`config.mk`:
```
export PLATFORM = asap7
export DESIGN_NAME = monostable_bank_flat
export DESIGN_NICKNAME = d
export VERILOG_FILES = /design/src/rtl/monostable_bank_if.sv /design/src/rtl/monostable_bank.sv /design/src/flat_wrapper.sv
export SDC_FILE = /design/constraint.sdc
export NUM_CORES = 1
export LEC_CHECK = 0
export BUFFER_PORTS_ARGS = -buffer_cell BUFx2_ASAP7_75t_R
export CORE_UTILIZATION = 60
export CORNER = TC
export CTS_BUF_LIST = BUFx8_ASAP7_75t_R
export DETAILED_ROUTE_END_ITERATION = 8
export PLACE_DENSITY = 0.85
export SETUP_SLACK_MARGIN = 40.0
export SYNTH_ARGS = -nofsm -noshare
export SYNTH_HDL_FRONTEND = slang
export SYNTH_SLANG_ARGS = --single-unit
```
`constraint.sdc`:
```
# times in ps, capacitances in fF
create_clock -name clk -period 724 [get_ports clk]
set_clock_uncertainty 20 [all_clocks]
set_input_delay 108.6 -clock clk [delete_from_list [all_inputs] [get_ports clk]]
set_output_delay 108.6 -clock clk [all_outputs]
set_load 5 [all_outputs]
```
`src/rtl/monostable_bank_if.sv`:
```
// Bus bundle for monostable_bank: clock enable, per-channel controls and
// the filtered level / pulse / sticky outputs.
interface monostable_bank_if #(
    parameter int unsigned CHANNELS    = 8,
    parameter int unsigned FILTER_BITS = 4
);
    logic                   clk_en;
    logic [CHANNELS-1:0]    monostable_en_i;
    logic [CHANNELS-1:0]    sense_i;
    logic [FILTER_BITS-1:0] filter_len_i;
    logic [CHANNELS-1:0]    sticky_clr_i;
    logic [CHANNELS-1:0]    state_o;
    logic [CHANNELS-1:0]    posedge_mono_o;
    logic [CHANNELS-1:0]    negedge_mono_o;
    logic [CHANNELS-1:0]    bothedge_mono_o;
    logic [CHANNELS-1:0]    sticky_o;
    logic                   any_sticky_o;

    modport master (
        output clk_en, monostable_en_i, sense_i, filter_len_i, sticky_clr_i,
        input  state_o, posedge_mono_o, negedge_mono_o, bothedge_mono_o, sticky_o, any_sticky_o
    );

    modport slave (
        input  clk_en, monostable_en_i, sense_i, filter_len_i, sticky_clr_i,
        output state_o, posedge_mono_o, negedge_mono_o, bothedge_mono_o, sticky_o, any_sticky_o
    );
endinterface

```
`src/rtl/monostable_bank.sv`:
```
// Multi-channel edge-pulse generator: optional synchroniser, debounce filter,
// one-shot edge pulses and sticky event flags per channel.
module monostable_bank #(
    parameter int unsigned CHANNELS    = 8,
    parameter int unsigned SYNC_STAGES = 2,
    parameter int unsigned FILTER_BITS = 4,
    parameter bit          BUFFERED    = 1'b0
) (
    input logic              clk,
    input logic              async_rst,
    monostable_bank_if.slave bus
);
    logic [CHANNELS-1:0]    sampled;
    logic [CHANNELS-1:0]    level_q, level_d;
    logic [FILTER_BITS-1:0] count_q [CHANNELS];
    logic [FILTER_BITS-1:0] count_d [CHANNELS];
    logic [CHANNELS-1:0]    update;
    logic [CHANNELS-1:0]    pos_pulse, neg_pulse;
    logic [CHANNELS-1:0]    sticky_q, sticky_d;

    generate
        if (SYNC_STAGES == 0) begin : g_nosync
            assign sampled = bus.sense_i;
        end else begin : g_sync
            logic [CHANNELS-1:0] sync_q [SYNC_STAGES];

            always_ff @(posedge clk or posedge async_rst) begin
                if (async_rst) begin
                    for (int i = 0; i < SYNC_STAGES; i++) sync_q[i] <= '0;
                end else if (bus.clk_en) begin
                    sync_q[0] <= bus.sense_i;
                    for (int i = 1; i < SYNC_STAGES; i++) sync_q[i] <= sync_q[i-1];
                end
            end

            assign sampled = sync_q[SYNC_STAGES-1];
        end
    endgenerate

    // A level change needs filter_len_i+1 consecutive differing samples; the
    // counter stops at filter_len_i so it can never wrap.
    always_comb begin
        level_d = level_q;
        update  = '0;
        for (int ch = 0; ch < CHANNELS; ch++) begin
            count_d[ch] = count_q[ch];
            if (bus.clk_en) begin
                if (!bus.monostable_en_i[ch]) begin
                    level_d[ch] = 1'b0;
                    count_d[ch] = '0;
                end else if (sampled[ch] == level_q[ch]) begin
                    count_d[ch] = '0;
                end else if (count_q[ch] < bus.filter_len_i) begin
                    count_d[ch] = count_q[ch] + 1'b1;
                end else begin
                    level_d[ch] = sampled[ch];
                    count_d[ch] = '0;
                    update[ch]  = 1'b1;
                end
            end
        end
    end

    always_ff @(posedge clk or posedge async_rst) begin
        if (async_rst) begin
            level_q <= '0;
            for (int ch = 0; ch < CHANNELS; ch++) count_q[ch] <= '0;
        end else begin
            level_q <= level_d;
            for (int ch = 0; ch < CHANNELS; ch++) count_q[ch] <= count_d[ch];
        end
    end

    assign pos_pulse = update & sampled;
    assign neg_pulse = update & ~sampled;

    // Clear acts on every edge; a simultaneous set wins.
    assign sticky_d = (sticky_q & ~bus.sticky_clr_i) | update;

    always_ff @(posedge clk or posedge async_rst) begin
        if (async_rst) sticky_q <= '0;
        else           sticky_q <= sticky_d;
    end

    generate
        if (BUFFERED) begin : g_buf
            logic [CHANNELS-1:0] pos_q, neg_q, state_q;

            always_ff @(posedge clk or posedge async_rst) begin
                if (async_rst) begin
                    pos_q   <= '0;
                    neg_q   <= '0;
                    state_q <= '0;
                end else if (bus.clk_en) begin
                    pos_q   <= pos_pulse;
                    neg_q   <= neg_pulse;
                    state_q <= level_q;
                end
            end

            assign bus.posedge_mono_o = pos_q;
            assign bus.negedge_mono_o = neg_q;
            assign bus.state_o        = state_q;
        end else begin : g_comb
            assign bus.posedge_mono_o = pos_pulse;
            assign bus.negedge_mono_o = neg_pulse;
            assign bus.state_o        = level_q;
        end
    endgenerate

    assign bus.bothedge_mono_o = bus.posedge_mono_o | bus.negedge_mono_o;
    assign bus.sticky_o        = sticky_q;
    assign bus.any_sticky_o    = |sticky_q;
endmodule
```
`src/flat_wrapper.sv`:
```
// flat-port wrapper written by rule: the top's interface ports become plain ports
module monostable_bank_flat 
#(
    parameter int unsigned CHANNELS    = 8,
    parameter int unsigned SYNC_STAGES = 2,
    parameter int unsigned FILTER_BITS = 4,
    parameter bit          BUFFERED    = 1'b0
)
  (clk, async_rst, bus_clk_en, bus_monostable_en_i, bus_sense_i, bus_filter_len_i, bus_sticky_clr_i, bus_state_o, bus_posedge_mono_o, bus_negedge_mono_o, bus_bothedge_mono_o, bus_sticky_o, bus_any_sticky_o);
  monostable_bank_if #(.CHANNELS(CHANNELS), .FILTER_BITS(FILTER_BITS)) bus_i ();
  input logic clk;
  input logic async_rst;
  input wire logic [$bits(bus_i.clk_en)-1:0] bus_clk_en;
  input wire logic [$bits(bus_i.monostable_en_i)-1:0] bus_monostable_en_i;
  input wire logic [$bits(bus_i.sense_i)-1:0] bus_sense_i;
  input wire logic [$bits(bus_i.filter_len_i)-1:0] bus_filter_len_i;
  input wire logic [$bits(bus_i.sticky_clr_i)-1:0] bus_sticky_clr_i;
  output wire logic [$bits(bus_i.state_o)-1:0] bus_state_o;
  output wire logic [$bits(bus_i.posedge_mono_o)-1:0] bus_posedge_mono_o;
  output wire logic [$bits(bus_i.negedge_mono_o)-1:0] bus_negedge_mono_o;
  output wire logic [$bits(bus_i.bothedge_mono_o)-1:0] bus_bothedge_mono_o;
  output wire logic [$bits(bus_i.sticky_o)-1:0] bus_sticky_o;
  output wire logic [$bits(bus_i.any_sticky_o)-1:0] bus_any_sticky_o;
  assign bus_i.clk_en = bus_clk_en;
  assign bus_i.monostable_en_i = bus_monostable_en_i;
  assign bus_i.sense_i = bus_sense_i;
  assign bus_i.filter_len_i = bus_filter_len_i;
  assign bus_i.sticky_clr_i = bus_sticky_clr_i;
  assign bus_state_o = bus_i.state_o;
  assign bus_posedge_mono_o = bus_i.posedge_mono_o;
  assign bus_negedge_mono_o = bus_i.negedge_mono_o;
  assign bus_bothedge_mono_o = bus_i.bothedge_mono_o;
  assign bus_sticky_o = bus_i.sticky_o;
  assign bus_any_sticky_o = bus_i.any_sticky_o;
  monostable_bank #(.CHANNELS(CHANNELS), .SYNC_STAGES(SYNC_STAGES), .FILTER_BITS(FILTER_BITS), .BUFFERED(BUFFERED)) u_core (.clk(clk), .async_rst(async_rst), .bus(bus_i));
endmodule
```
# After elaboration in Yosys (flattened, before gate mapping)
# Index checks and enable logic that the tools add are counted.
# totals
reg_bits	64
in_bits	31
output_inout_bits	41
word_cells	155
# classes
add_sub_neg	8
magnitude_cmp	8
eq_ne	24
muxes	80
n_bitwise	7
n_reduce_logical	9
# op_table
operator	count
$mux W4	24
$mux W1	56
$add A4 B1 Y4 const B	8
$lt A4 B4 Y1	8
$ne A2 B2 Y1 const B	16
$and A8 B8 Y8	3
$reduce_and A3 Y1	8
$not A8 Y8	2
$or A8 B8 Y8	2
$eq A1 B1 Y1	8
$reduce_or A8 Y1	1

# Longest topological paths before layout
# Gate-level depths: netlist (run 1).
# depth
depth_word	7
mapped_depth	6
depth_no_buf	4

# Least setup slack after synthesis (run 1)
# No wires, ideal clock.
# synth_path
kind	input port to output port
start	input bus_filter_len_i[3]
end	output bus_negedge_mono_o[3]
arrival_time_ps	314.4
required_ps	595.4
slack_ps	281.0
path_stages	6
n_path_buf	2
path_cell_list	BUFx6f -> BUFx12f -> XNOR2x1 -> OR4x1 -> AOI211x1 -> AND2x2
# synth_via
elab_chain_cells	6
# synth_rtl
element	line	text
from (decl)	flat_wrapper.sv:16	input wire logic [$bits(bus_i.filter_len_i)-1:0] bus_filter_len_i;
$lt A4 B4 Y1	monostable_bank.sv:53	end else if (count_q[ch] < bus.filter_len_i) begin
$mux W1	monostable_bank.sv:53	
$mux W1	monostable_bank.sv:51	end else if (sampled[ch] == level_q[ch]) begin
$mux W1	monostable_bank.sv:48	if (!bus.monostable_en_i[ch]) begin
$mux W1	monostable_bank.sv:47	if (bus.clk_en) begin
$and A8 B8 Y8	monostable_bank.sv:75	assign neg_pulse = update & ~sampled;
to (decl)	flat_wrapper.sv:20	output wire logic [$bits(bus_i.negedge_mono_o)-1:0] bus_negedge_mono_o;
# Every way passes these cells.

# Final worst setup path (run 1)
# layout_path
start	input bus_filter_len_i[2]
end	output bus_posedge_mono_o[1]
# layout_via
elab_chain_cells	6
# layout_rtl
element	line	text
$lt A4 B4 Y1	monostable_bank.sv:53	
$mux W1	monostable_bank.sv:53	
$mux W1	monostable_bank.sv:51	
$mux W1	monostable_bank.sv:48	
$mux W1	monostable_bank.sv:47	
$and A8 B8 Y8	monostable_bank.sv:74	assign pos_pulse = update & sampled;
to (decl)	flat_wrapper.sv:19	output wire logic [$bits(bus_i.posedge_mono_o)-1:0] bus_posedge_mono_o;
# Every way passes these cells.

==> key figures, run 1 <==
Status
  – Status: finished, final reports clean

STA
  – Worst Max-Slew Pin Slew: a little over 200 ps
  – Setup TNS: 0 ps
  – Finish-stage setup viols: 0
  – Final Hold Viols: 0
  – RSZ-0062 raised after global routing: false
  – FMAX: about 2000 MHz
  – Final Max Slew Viols: 0
  – Final period utilization: 0.690
  – Relative slew slack: 0.360
  – Final min period: around 500 ps

Drt
  – Drt first pass iters: 4
  – Post-route DRC: 0
  – Vias per std cell: between 6 and 7
  – Via count: around 4,100
  – Routed WL: between 1000 and 1500 µm
  – Post-route ant nets: 0
  – Drt wl/cell: 1.83 µm
  – First DRT Iteration DRCs: ~120

Die
  – I/O pin count: slightly above 70
  – Rows: 36
  – Chip Width: 11.9 µm
  – Core area: around 96 µm²
  – Starting Density: 0.613
  – Die height: about 12 µm
  – Die area: between 100 and 150 µm²

Setup path
  – Critical Path Sink: bus_posedge_mono_o[1]
  – Startpoint types: input pin
  – FF-to-FF setup slack: between 400 and 500 ps
  – Crit path kind: in2out
  – Crit path from: bus_filter_len_i[2]
  – Worst-path fanout max: 24
  – WP data required: ~600 ps
  – R2r worst-path depth: 4
  – Worst setup EP type: output pin
  – Reg2Reg Capture Point: u_core.bus.sticky_o[1]
  – Crit Reg-Reg Startpoint: u_core.count_q[24]
  – Critical Path AT: between 300 and 400 ps

Synth
  – Number of synthesized register bits: 64
  – Main combinational cell family by area after synthesis: simple AND/OR/NAND/NOR gates
  – Cell area after synthesis: 58.5 µm²
  – XOR/XNOR Fraction of Synth Area: 0.106
  – Synth Area per Inst: 0.149 µm²
  – Register area share after synthesis: 0.414
  – Synth warnings: 1
  – Post-synthesis simple-gate area fraction: 0.234
  – Synth cell types: 26
  – Mapped Cells: slightly below 400
  – Adder-Cell Fraction of Synth Area: 0
  – Compound-Gate Fraction of Synth Area: 0.186

Clock network
  – Worst skew pair latency: roughly 52 ps
  – Setup Fix Bufs, Post-CTS: 0
  – Clock transition at path regs: 15 ps
  – Post_cts resized: 0
  – Max Root-Sink Buffers: 2
  – CTS Hold Buffers Added: 0
  – CTS Buf Count: 9
  – CTS H-tree depth: 3
  – CTS tree: built
  – CTS Root Cell: BUFx8
  – TritonCTS Sinks: 64

GRT
  – Pin count of the biggest net entering global routing: 65
  – Total GRT Usage: 0.0996
  – Vias in the first global route: around 4,000
  – Global-route wire length before repair: 1810 µm
  – Remaining global-route overflow: 0

Place
  – Dpl hpwl: 808 µm
  – I/O Buffers: slightly above 70
  – Final GP Congestion: about 0.53
  – Post-DP Area: 67.2 µm²

Cells and area
  – Final Net Count: about 560
  – Layout area overhead: 18.5%
  – Layout Utilization: 0.726
  – Design Area, Final: roughly 69 µm²
  – Layout cell share with drive strength beyond 1: 0.416
  – Ant diodes: 0

Power
  – P_sw: 123 µW
  – Net Sw Frac: 0.359
  – Logic pwr share: 0.363
  – Pleak: 0.0495 µW
  – Sequential power share: 0.372
  – Clock power frac: 0.265
  – Worst ir drop on vdd: ~1.7 mV
  – Internal: approximately 220 µW
  – Power Density: roughly 4900 nW/µm²

Run
  – Max-Cap Viols: 0

Hold path
  – Min-delay worst type: reg2reg
==> state kept, by name, summed over array words and instances (netlist names) <==
signal,count
u_core.count_q,32
u_core.bus.state_o,8
u_core.sampled,8
u_core.g_sync.sync_q,8
u_core.bus.sticky_o,8
==> cells by family after synthesis <==
family | count (synthesis)
AND/OR/NAND/NOR | 152
XOR/XNOR | 38
AO/OA/AOI/OAI | 85
other | 1
buffers and inverters | 54
flip-flops | 64
==> critical path, stage by stage <==
cell and delay, ps:
BUFx2 53, XNOR2x2 49, OR4x1 55, AOI211x1 33, AND2x2 32, BUFx2 27
==> Yosys cell counts <==
library cell   n  area share
AND2x2        46       0.069
AND3x1        25       0.037
AND4x1         8       0.014
AND5x1         1      0.0020
AO21x1         6      0.0090
AO21x2         4      0.0070
AO221x1        7       0.017
AO31x2         8       0.032
AO32x1         2      0.0040
AOI211x1       9       0.027
BUFx12f        2      0.0090
BUFx2         10       0.012
BUFx3          2      0.0030
BUFx6f         3      0.0075
DFFASRHQNx1   64        0.41
INVx1         37       0.028
NAND2x1       40       0.060
OA211x2        8       0.016
OA21x2        33       0.058
OAI21x1        8       0.016
OR3x1         16       0.024
OR4x1         16       0.028
TIEHIx1        1     0.00075
XNOR2x1        8       0.024
XNOR2x2       14       0.038
XOR2x2        16       0.044
==> per-stage QoR <==
| step | instances | setup WS, ps | power (µW) | hold slack [ps] |
|---|---|---|---|---|
| after global placement | 588 | 234 | 250 | 49.2 |
| after global routing | 603 | 217 | 353 | 50.9 |
| after CTS | 603 | 230 | 343 | 48.7 |
| after floorplan | 457 | 281 | 232 | 47.6 |
| final | 603 | 224 | 343 | 49.1 |
| after detailed placement | 588 | 231 | 253 | 50.2 |
==> layout by cell type (no fill, tap or decap), types with 9 or more instances in the layout <==
| cell type | n |
|---|---|
| NAND2x1 | 40 |
| OA21x2 | 33 |
| XOR2x2 | 16 |
| AND2x2 | 46 |
| TIEHIx1 | 64 |
| AND3x1 | 25 |
| BUFx2 | 71 |
| AOI211x1 | 9 |
| OR4x1 | 16 |
| XNOR2x2 | 14 |
| INVx1 | 36 |
| OR3x1 | 16 |
| DFFASRHQNx1 | 64 |
| BUFx8 | 11 |
==> power groups by stage <==
stage,combinational [µW],clock (µW),sequential [µW]
floorplan,106,0,126
global placement,122,0,128
detailed placement,123,0,129
CTS,124,91.2,128
global route,129,94.7,129
finish,124,90.9,128
==> worst min-delay path by stage <==
stage	startpoint	end	slack (ps)	cells past startpoint
global route	u_core.g_sync.sync_q[8]	u_core.sampled[0]	51	2
global placement	u_core.g_sync.sync_q[15]	u_core.sampled[7]	49	2
CTS	u_core.g_sync.sync_q[8]	u_core.sampled[0]	49	2
detailed placement	u_core.g_sync.sync_q[15]	u_core.g_sync.sync_q[15]	50	2
finish	u_core.g_sync.sync_q[12]	u_core.sampled[4]	49	2
floorplan	u_core.g_sync.sync_q[8]	u_core.sampled[0]	48	2
==> routing by layer <==
metal	vias to the layer above	GRT usage	routed length (µm)
M7	-	0	0
M4	59	0.0221	106
M6	0	0	0
M2	2254	0.206	360
M1	1540	-	-
M3	274	0.219	583
M5	0	0.0386	51
==> final cells by class <==
type	instances	area (µm²)
Timing Repair Buffer	76	5.61
Tap cell	72	2.10
Inverter	37	1.65
Sequential cell	64	24.3
Tie cell	64	2.80
Clock inverter	4	0.248
Multi-Input combinational cell	275	30.7
Fill cell	474	26.2
Clock buffer	11	1.92
(Power assumes the default switching activity.)
==> inputs of run 2 (changes only) <==
ABC_AREA = 1   (was default)
PLACE_DENSITY = 0.84   (was 0.85)
clock period = 510 ps   (was 724 ps; I/O delays follow)
==> run 2 against run 1 <==
  * First-iteration DRC count fell by 46%
  * Global-route usage fell by 0.062 points
  * Cell count increased by 19%
  * Register-to-register slack worse by 190 ps
  * Largest cell class unchanged
  * Wire length up 6.4%
==> key figures, run 2 <==
Place
  – Dpl hpwl: 890 µm (+10%)
  – I/O Buffers: 71 (unchanged)
  – Final GP Congestion: 0.573 (+7.5%)

Run
  – Max-Cap Viols: 0 (unchanged)

Cells and area
  – Multi-input logic area: 35.3 µm² (+15%)
  – Commonest non-fill, non-tap cell in the layout: INVx1
  – Reg area: 24.3 µm² (unchanged)
  – Layout cell share with drive strength beyond 1: 0.295 (-0.121)
  – Most frequent cells in the layout: 89 x INVx1, 74 x NAND2x1, 71 x BUFx2, 64 x DFFASRHQNx1, 64 x TIEHIx1
  – Filler instances: 568 (+20%)
  – Most flops, register: u_core.count_q
  – Max reg flops: 32 (unchanged)
  – Ant diodes: 0 (unchanged)
  – Final Net Count: 667 (+20%)
  – Layout area overhead: 16.7%

GRT
  – Total GRT Usage: 0.0990 (-0.000620)
  – Global-route wire length before repair: 1950 µm (+7.9%)
  – Vias in the first global route: 4,386 (+8.1%)
  – Pin count of the biggest net entering global routing: 42 (-35%)
  – Remaining global-route overflow: 0 (unchanged)

Synth
  – Register area share after synthesis: 0.367 (-0.0472)
  – Synth cell types: 26 (unchanged)
  – Mapped Cells: 503 (+28%)
  – Most frequent cell after synthesis: INVx1
  – Synth top area share: 0.367 (-0.0472)
  – Synth area leaders: DFFASRHQNx1 37%, NAND2x1 9.8%, AOI21x1 8.1%
  – Synth area leader: DFFASRHQNx1
  – FFs w/ async S/R, synth: 1.00 (unchanged)
  – Cell area after synthesis: 66.1 µm² (+13%)
  – Post-synth top cells: 89 x INVx1, 74 x NAND2x1, 64 x DFFASRHQNx1
  – Synth Area per Inst: 0.131 µm² (-12%)
  – Synth warnings: 1 (unchanged)
  – Number of synthesized register bits: 64 (unchanged)
  – Synth Flop Type: DFFASRHQNx1

Power
  – Worst ir drop on vdd: 2.85 mV (+72%)
  – Power Density: 5320 nW/µm² (+7.7%)
  – Final total power: 410 µW (+20%)
  – Pleak: 0.0566 µW (+14%)

STA
  – Setup TNS: 0 ps (unchanged)
  – RSZ-0062 raised after global routing: false
  – FMAX: 2470 MHz
  – Relative slew slack: 0.415 (+0.0550)
  – Final Max Slew Viols: 0 (unchanged)
  – Finish-stage setup viols: 0 (unchanged)
  – Final Hold Viols: 0 (unchanged)
  – Final min period: between 400 and 500 ps
  – Final period utilization: 0.795
  – Worst Max-Slew Pin Slew: 187 ps (-17.6 ps)

Clock network
  – Max Root-Sink Buffers: 2 (unchanged)
  – CTS Root Cell: BUFx8
  – CTS Hold Buffers Added: 0 (unchanged)
  – Worst skew pair latency: 53 ps (about the same)
  – Setup Fix Bufs, Post-CTS: 0 (unchanged)
  – CTS Buf Count: 9 (unchanged)
  – TritonCTS Sinks: 64 (unchanged)
  – CTS tree: built
  – Post_cts resized: 0 (unchanged)
  – CTS H-tree depth: 3 (unchanged)
  – Clock transition at path regs: 14 ps (about the same)

Die
  – Die area: 156 µm² (+11%)
  – I/O pin count: 72 (unchanged)
  – Chip Width: 12.5 µm (+5.2%)
  – Starting Density: 0.618 (+0.00501)
  – Core area: 107 µm² (+12%)
  – Rows: 38 (+5.6%)
  – Die height: 12.5 µm (+5.2%)

Setup path
  – Critical Path AT: 309 ps (-62 ps)
  – WP data required: 414 ps (-182 ps)
  – Worst-path fanout max: 19 (-21%)
  – Crit path kind: in2out
  – Crit Reg-Reg Startpoint: u_core.count_q[27]
  – Worst setup EP type: output pin
  – Startpoint types: input pin
  – Crit path from: bus_filter_len_i[3]

Drt
  – Post-route ant nets: 0 (unchanged)
  – Post-route DRC: 0 (unchanged)
  – Drt first pass iters: 2 (-2)
  – First DRT Iteration DRCs: 63 (-46%)
  – Via count: 4,433 (+7.4%)
  – Routed WL: 1170 µm (+6.4%)
  – Vias per std cell: 6.18 (-9.7%)
  – Drt wl/cell: 1.63 µm (-11%)

Hold path
  – Min-delay worst type: in2reg
  – HP Start: bus_sticky_clr_i[4]

Status
  – Status: finished, final reports clean
-- run 2: power by group --
part	leakage [µW]	total, µW	internal (µW)	switching (µW)
registers	0.00982	138	121	16.9
clock network	0.00326	142	87.3	54.9
logic	0.0435	130	54.4	75.8
-- run 2: metrics by stage --
stage	instance area, µm²	worst slack (ps)	instances	hold WS, ps	util
final	77.1	105	717	12.7	0.721
after global routing	77.1	95.0	717	10.1	0.721
after CTS	77.1	103	717	11.5	0.721
after detailed placement	74.6	105	701	36.8	0.698
after global placement	74.6	109	701	37.4	0.698
after floorplan	68.8	176	566	34.9	-
-- run 2: final timing paths --
path / endpoint / slack (ps) / cells past startpoint
min in group asynchronous: u_core.g_sync.sync_q[8] / 43 / 2
max reg2reg: u_core.bus.state_o[1] / 254 / 6
min reg2reg: u_core.bus.sticky_o[3] / 38 / 1
max: bus_posedge_mono_o[6] / 105 / 8
max in group asynchronous: u_core.count_q[20] / 313 / 3
min: u_core.bus.sticky_o[4] / 13 / 2
-- run 2: final cells by class --
type                    count  share of cell area
repair buffers             76              0.0736
inverters                  98              0.0575
clock buffers              13              0.0295
multi-input cells         323               0.457
tie cells                  64              0.0363
well taps                  76              0.0287
clock inverters             3             0.00227
flip-flops and latches     64               0.315
-- run 2: per-layer routing --
metal | vias up | GRT usage | wire (µm)
M2 | 2406 | 0.219 | 412
M1 | 1732 | - | -
M7 | - | 0 | 0
M4 | 49 | 0.0330 | 127
M6 | 0 | 0 | 0
M5 | 0 | 0.0330 | 40
M3 | 246 | 0.200 | 591
-- run 2: cell families after synthesis --
| logic type | synth area share |
|---|---|
| other cells | 0.000662 |
| flops | 0.367 |
| xor+xnor | 0.112 |
| compound gates | 0.180 |
| simple gates | 0.242 |
| buf+inv | 0.0982 |
-- run 2: worst max-delay path, cell delays in order --
cell,delay (ps)
BUFx2,50
INVx2,38
NAND2x1,19
AO21x1,28
AOI21x1,24
NAND3x1,30
INVx2,10
BUFx2,27
